`src/rtl/muldiv_pkg.sv`:
```
// Shared types and constants for the iterative multiply/divide unit.
package muldiv_pkg;

  typedef enum logic [1:0] {
    OP_MUL  = 2'b00,
    OP_UDIV = 2'b01,
    OP_SDIV = 2'b10
  } op_t;

  typedef enum logic [1:0] {
    S_IDLE = 2'b00,
    S_RUN  = 2'b01,
    S_DONE = 2'b10
  } state_t;

  // Widest supported N; the top slices its own width out of this.
  localparam int unsigned MAX_N = 128;
  localparam logic [MAX_N-1:0] DBZ_RESULT = '1;

endpackage

```
`src/rtl/muldiv_step.sv`:
```
// One iteration of the datapath: shift-add for MUL, restoring
// subtract-compare-shift for UDIV/SDIV.
module muldiv_step #(
  parameter int N = 64
) (
  input  logic         is_div,
  input  logic [N-1:0] x,
  input  logic [N-1:0] y,
  input  logic [N-1:0] z,
  output logic [N-1:0] x_nxt,
  output logic [N-1:0] y_nxt,
  output logic [N-1:0] z_nxt
);

  logic [N:0] rem_sh;
  logic [N:0] diff;
  logic       ge;

  always_comb begin
    // x: accumulator / partial remainder, y: multiplier / dividend->quotient,
    // z: multiplicand / divisor
    rem_sh = {x, y[N-1]};
    diff   = rem_sh - {1'b0, z};
    ge     = ~diff[N];
    x_nxt  = x;
    y_nxt  = y;
    z_nxt  = z;
    if (is_div) begin
      x_nxt = ge ? diff[N-1:0] : rem_sh[N-1:0];
      y_nxt = {y[N-2:0], ge};
      z_nxt = z;
    end else begin
      x_nxt = y[0] ? (x + z) : x;
      y_nxt = y >> 1;
      z_nxt = z << 1;
    end
  end

endmodule

```
`src/rtl/iterative_muldiv.sv`:
```
// Multi-cycle N-bit multiply/divide unit with start/busy/done handshake.
//   state  | meaning
//   S_IDLE | waiting; start accepted here
//   S_RUN  | iterating, one bit per cycle for N cycles
//   S_DONE | done pulse; result/zero/dbz valid
module iterative_muldiv
  import muldiv_pkg::*;
#(
  parameter int N = 64
) (
  input  logic         clk,
  input  logic         reset,
  input  logic         start,
  input  logic [1:0]   op,
  input  logic [N-1:0] a,
  input  logic [N-1:0] b,
  output logic         busy,
  output logic         done,
  output logic [N-1:0] result,
  output logic         zero,
  output logic         dbz
);

  localparam int CW = (N > 1) ? $clog2(N) : 1;

  state_t         state_q, state_d;
  logic [CW-1:0]  cnt_q;
  logic [N-1:0]   x_q, y_q, z_q;
  logic [N-1:0]   x_nxt, y_nxt, z_nxt;
  logic           div_q, neg_q;
  logic [N-1:0]   result_q;
  logic           zero_q, dbz_q;

  logic           accept, op_div, op_sdiv, b_zero, last;
  logic [N-1:0]   a_mag, b_mag, res_fin;

  assign op_div  = (op == OP_UDIV) || (op == OP_SDIV);
  assign op_sdiv = (op == OP_SDIV);
  assign b_zero  = (b == '0);
  assign accept  = (state_q == S_IDLE) && start;
  assign last    = (state_q == S_RUN) && (cnt_q == CW'(N - 1));
  assign a_mag   = (op_sdiv && a[N-1]) ? -a : a;
  assign b_mag   = (op_sdiv && b[N-1]) ? -b : b;
  assign res_fin = div_q ? (neg_q ? -y_nxt : y_nxt) : x_nxt;

  muldiv_step #(.N(N)) u_step (
    .is_div (div_q),
    .x      (x_q),
    .y      (y_q),
    .z      (z_q),
    .x_nxt  (x_nxt),
    .y_nxt  (y_nxt),
    .z_nxt  (z_nxt)
  );

  always_ff @(posedge clk or posedge reset) begin
    if (reset) state_q <= S_IDLE;
    else       state_q <= state_d;
  end

  always_comb begin
    state_d = state_q;
    busy    = 1'b0;
    done    = 1'b0;
    unique case (state_q)
      S_IDLE: begin
        if (start) state_d = (op_div && b_zero) ? S_DONE : S_RUN;
      end
      S_RUN: begin
        busy = 1'b1;
        if (last) state_d = S_DONE;
      end
      S_DONE: begin
        busy    = 1'b1;
        done    = 1'b1;
        state_d = S_IDLE;
      end
      default: state_d = S_IDLE;
    endcase
  end

  always_ff @(posedge clk or posedge reset) begin
    if (reset) begin
      cnt_q    <= '0;
      x_q      <= '0;
      y_q      <= '0;
      z_q      <= '0;
      div_q    <= 1'b0;
      neg_q    <= 1'b0;
      result_q <= '0;
      zero_q   <= 1'b1;
      dbz_q    <= 1'b0;
    end else if (accept) begin
      cnt_q <= '0;
      dbz_q <= 1'b0;
      div_q <= op_div;
      neg_q <= op_sdiv && (a[N-1] ^ b[N-1]);
      x_q   <= '0;
      if (op_div) begin
        y_q <= a_mag;
        z_q <= b_mag;
      end else begin
        y_q <= b;
        z_q <= a;
      end
      // Divide-by-zero skips RUN and publishes its result straight away
      if (op_div && b_zero) begin
        result_q <= DBZ_RESULT[N-1:0];
        zero_q   <= 1'b0;
        dbz_q    <= 1'b1;
      end
    end else if (state_q == S_RUN) begin
      cnt_q <= last ? '0 : cnt_q + CW'(1);
      x_q   <= x_nxt;
      y_q   <= y_nxt;
      z_q   <= z_nxt;
      if (last) begin
        result_q <= res_fin;
        zero_q   <= (res_fin == '0);
      end
    end
  end

  assign result = result_q;
  assign zero   = zero_q;
  assign dbz    = dbz_q;

endmodule
```
`config.mk`:
```
export PLATFORM = ihp-sg13g2
export DESIGN_NAME = iterative_muldiv
export DESIGN_NICKNAME = d
export VERILOG_FILES = /design/src/rtl/muldiv_pkg.sv /design/src/rtl/muldiv_step.sv /design/src/rtl/iterative_muldiv.sv
export SDC_FILE = /design/constraint.sdc
export NUM_CORES = 2
export LEC_CHECK = 0
export BUFFER_PORTS_ARGS = -buffer_cell sg13g2_buf_2
export CELL_PAD_IN_SITES_DETAIL_PLACEMENT = 1
export CELL_PAD_IN_SITES_GLOBAL_PLACEMENT = 2
export CORE_AREA = 18 18 389 392
export CTS_CLUSTER_DIAMETER = 30
export CTS_CLUSTER_SIZE = 4
export DETAILED_ROUTE_END_ITERATION = 8
export DIE_AREA = 0 0 407 410
export PLACE_DENSITY = 0.82
export SLEW_MARGIN = 40
export SYNTH_ARGS = -nofsm -noshare
export SYNTH_HDL_FRONTEND = slang
export SYNTH_SLANG_ARGS = --single-unit
```
`constraint.sdc`:
```
create_clock -name clk -period 18.65 [get_ports clk]
set_clock_uncertainty 0.2 [all_clocks]
set_input_delay 3.73 -clock clk [delete_from_list [all_inputs] [get_ports clk]]
set_output_delay 3.73 -clock clk [all_outputs]
set_load 0.05 [all_outputs]
```
==> run_results.csv <==
group,metric,value,unit
sta,timing.fmax,0.120,GHz
routing,first_iter_violations,2264,
finish,sequential_cell_area,13100,um2
sta,final-hold-violation-count,0,
clock_network,cts_tree,"done",
place,finalWeightedCongestion,0.541,
setup_path,endpoint_required_time_on_the_critical_path,18.65,ns
finish,final_common_cell,"sg13g2_nor2_1",
sta,rsz0062_at_grt,"false",
sta,fin_tns_setup,0,ns
hold_path,timing.hold.worst_path_depth,2,
synthesis,synth_area,54500,um2
sta,tightest_slew,0.826,ns
setup_path,crit_chain,"buf_2, or3_1, nor4_2, nand4_1, or4_1, nor4_2, nand4_1, nor2_2, and3_1, nand3_1, nor2_2, nand3b_1, nor2_2, nand3b_1, nor3_2, nor2b_2, a21oi_2, buf_1, buf_1, buf_1, buf_1, a22oi_1",
finish,design.final.nets,4939,
finish,multi_input_comb_area,35100,um2
clock_network,clock_tree_buf_depth,3,
finish,area_growth_syn_to_layout,10.3,%
finish,insertedDiodeCount,0,
clock_network,insertion_delay,0.34,ns
hold_path,hp-class,"register to register",
routing,via_count,33100,
run,cap_violations,0,
run_status,status,"finished with violations",
finish,layout-drive-gt1-share,7.65,%
hold_path,hold_path_end,"result[31]$_DFFE_PP0P_",
routing,vias_per_cell,6.81,
sta,timing.final.crit_share,44.8,%
setup_path,path_max_fanout,8,
setup_path,cpPeakStageDelay,0.39,ns
setup_path,startpoint_type,"primary input",
synthesis,yosysSeqAreaShare,24.1,%
power_and_ir_drop,peakVddDrop,0.00337,V
synthesis,postSynthRegisterBits,268,
synthesis,net_count_of_the_mapped_netlist,4807,
hold_path,worst_hold_startpoint,"result[31]$_DFFE_PP0P_",
global_routing,grt_overflow,0,
routing,wl_metal2,81.6,mm
setup_path,end_kind,"register",
finish,final_cell_mix,"sg13g2_nor2_1 (538), sg13g2_o21ai_1 (494), sg13g2_nand2_1 (446), sg13g2_buf_1 (443), sg13g2_a21oi_1 (350)",
routing,dr.pass1.iters,5,
routing,drt-total-wl,177,mm
setup_path,timing.critical_path.buf_inv,5,
clock_network,clock_slew_at_the_register_clock_pins_of_the_worst_setup_and_hold_paths,0.02,ns
floorplanning,floorplan.initialDensity,39.7,%
setup_path,rr_endpoint,"zero$_DFFE_PP1P_",
synthesis,total_number_of_yosys_warnings,1,
setup_path,timing.critical_path.max_delay_family,"simple AND/OR/NAND/NOR gates",
global_routing,first_global_vias,33900,
place,placement.io_buffers,200,
floorplanning,floorplan.core_area,137000,um2
global_routing,number_of_antenna_violations_at_the_first_check_in_global_routing,0,
power_and_ir_drop,p_leak,4650,nW
floorplanning,floorplan.die.height,410,um
place,place.detailed.hpwl,147,mm
finish,finished_core_util,43.8,%
run_status,failing_checks,"max-fanout violations",
clock_network,cts_max_level,4,
synthesis,netlist-cell-type-count,35,
sta,timing.slew.headroom,67.1,%
setup_path,reg2reg_slack,12.59,ns
floorplanning,die_area,167000,um2
sta,post-route-min-period,8.35,ns
global_routing,global_route_wire_length_before_repair,259,mm
finish,n_fill_cell,10400,
sta,timing.final.setup_violations,0,
floorplanning,ios,201,
synthesis,synth_area_per_cell,11.7,um2
global_routing,largest_net_degree_at_the_start_of_global_routing,17,
setup_path,worstRegToRegCells,18,
routing,detail-route-antenna-nets,0,
routing,route.metal3.wl,89.4,mm
setup_path,worst_ep_arrival_time,8.35,ns
sta,pins_over_their_fanout_limit,1,
clock_network,cts_root_buffer,"sg13g2_buf_16",
routing,routedWlPerCell,36.4,um
setup_path,critical_path_class,"primary input to register",
synthesis,count_of_mapped_cells_out_of_synthesis,4674,
routing,drc,0,
power_and_ir_drop,pwr_density_cell,89.4,nW/um2
setup_path,cpMostUsedCell,"sg13g2_buf_1",
clock_network,tritoncts.num_buffers,112,
clock_network,cts_hold_buffers,0,
floorplanning,tap_cells,0,
setup_path,slowest_stage,"sg13g2_nand4_1",
global_routing,global_route.usage.total,13.5,%
floorplanning,standard_cell_row_count,98,
routing,wl_metal4,5.75,mm
clock_network,cts_num_sinks,268,
setup_path,regToRegStartpoint,"z_q[0]$_DFFE_PP0P_",
clock_network,post_cts.resized_instances,0,
floorplanning,die_w,407,um
clock_network,postCtsSetupRepairBufs,0,
sta,drv_slew,0,
tightest hold or removal path, delay by kind of cell (launching register included):
family / cells / cell delay, ns
flip-flops: 1 / 0.17
buffers and inverters: 1 / 0.04
AO/OA/AOI/OAI: 1 / 0.04
where the power goes:
group | total [mW] | internal [mW] | switching (mW)
Sequential | 1.29 | 1.07 | 0.218
Clock | 1.21 | 0.892 | 0.317
Combinational | 2.87 | 1.01 | 1.85
per-stage QoR:
stage / setup WS (ns) / area, um2 / hold slack, ns / instances / power, mW
after floorplan: 9.99 / 54500 / 0.0724 / 4674 / 3.27
after detailed placement: 9.98 / 54600 / 0.0899 / 4692 / 4.07
after global placement: 10.03 / 54600 / 0.0807 / 4692 / 4.02
final: 10.30 / 60100 / 0.0877 / 4865 / 5.37
after global routing: 9.92 / 60100 / 0.112 / 4865 / 5.67
after CTS: 10.37 / 60100 / 0.0961 / 4865 / 5.29
final cells by class:
type / instances / share of cell area [%]
Multi-Input combinational cell: 3545 / 58.4
Sequential cell: 268 / 21.8
Clock inverter: 59 / 0.634
Clock buffer: 114 / 8.57
Timing Repair Buffer: 643 / 8.37
Inverter: 236 / 2.14
synth_stat cells, drive strengths merged:
| cell | number | area [um2] |
|---|---|---|
| o21ai | 494 | 4480 |
| mux2 | 52 | 943 |
| nor2 | 541 | 3940 |
| nor4 | 74 | 882 |
| nor3 | 173 | 1580 |
| and4 | 18 | 261 |
| nand3 | 124 | 1120 |
| a22oi | 142 | 1540 |
| dfrbpq | 268 | 13100 |
| nand3b | 35 | 445 |
| a21o | 95 | 1210 |
| nor2b | 90 | 820 |
| buf | 625 | 4950 |
| or4 | 21 | 305 |
| or3 | 32 | 406 |
| nand2 | 446 | 3240 |
| a221oi | 90 | 1310 |
| nand2b | 109 | 989 |
| and2 | 73 | 662 |
| xor2 | 121 | 1760 |
| inv | 236 | 1280 |
| xnor2 | 281 | 4080 |
| and3 | 38 | 483 |
| or2 | 74 | 671 |
| nand4 | 60 | 653 |
| a21oi | 362 | 3350 |
kinds of logic after synthesis:
group	share of synthesized area [%]
XOR/XNOR	10.7
flip-flops	24.1
multiplexers	1.73
buffers and inverters	11.4
AO/OA/AOI/OAI	21.8
AND/OR/NAND/NOR	30.2
metal layers:
| layer | vias up | global-route usage (%) | part of all wire, % |
|---|---|---|---|
| Metal1 | 16200 | - | - |
| Metal2 | 16100 | 29.8 | 46 |
| Metal3 | 863 | 24.6 | 50 |
| Metal4 | 23 | 0.0657 | 3.2 |
| Metal5 | - | 0.0834 | 0.26 |
how the worst max path moves through the flow:
stage	depth (start not counted)	slack, ns	to	startpoint
final	22	10.30	result[12]$_DFFE_PP0P_	b[1]
after global routing	22	9.92	result[1]$_DFFE_PP0P_	b[1]
after CTS	22	10.37	result[12]$_DFFE_PP0P_	b[1]
after detailed placement	22	9.98	result[19]$_DFFE_PP0P_	b[1]
after global placement	22	10.03	result[12]$_DFFE_PP0P_	b[1]
after floorplan	1	9.99	cnt_q[0]$_DFFE_PP0P_	reset
sequential cells by signal, indices dropped and copies added, names as in the netlist, 2 cells and up:
| name | cells |
|---|---|
| x_q | 64 |
| cnt_q | 6 |
| z_q | 64 |
| result | 64 |
| y_q | 64 |
| state_q | 2 |
No activity file was read; power rests on OpenSTA's default activity.
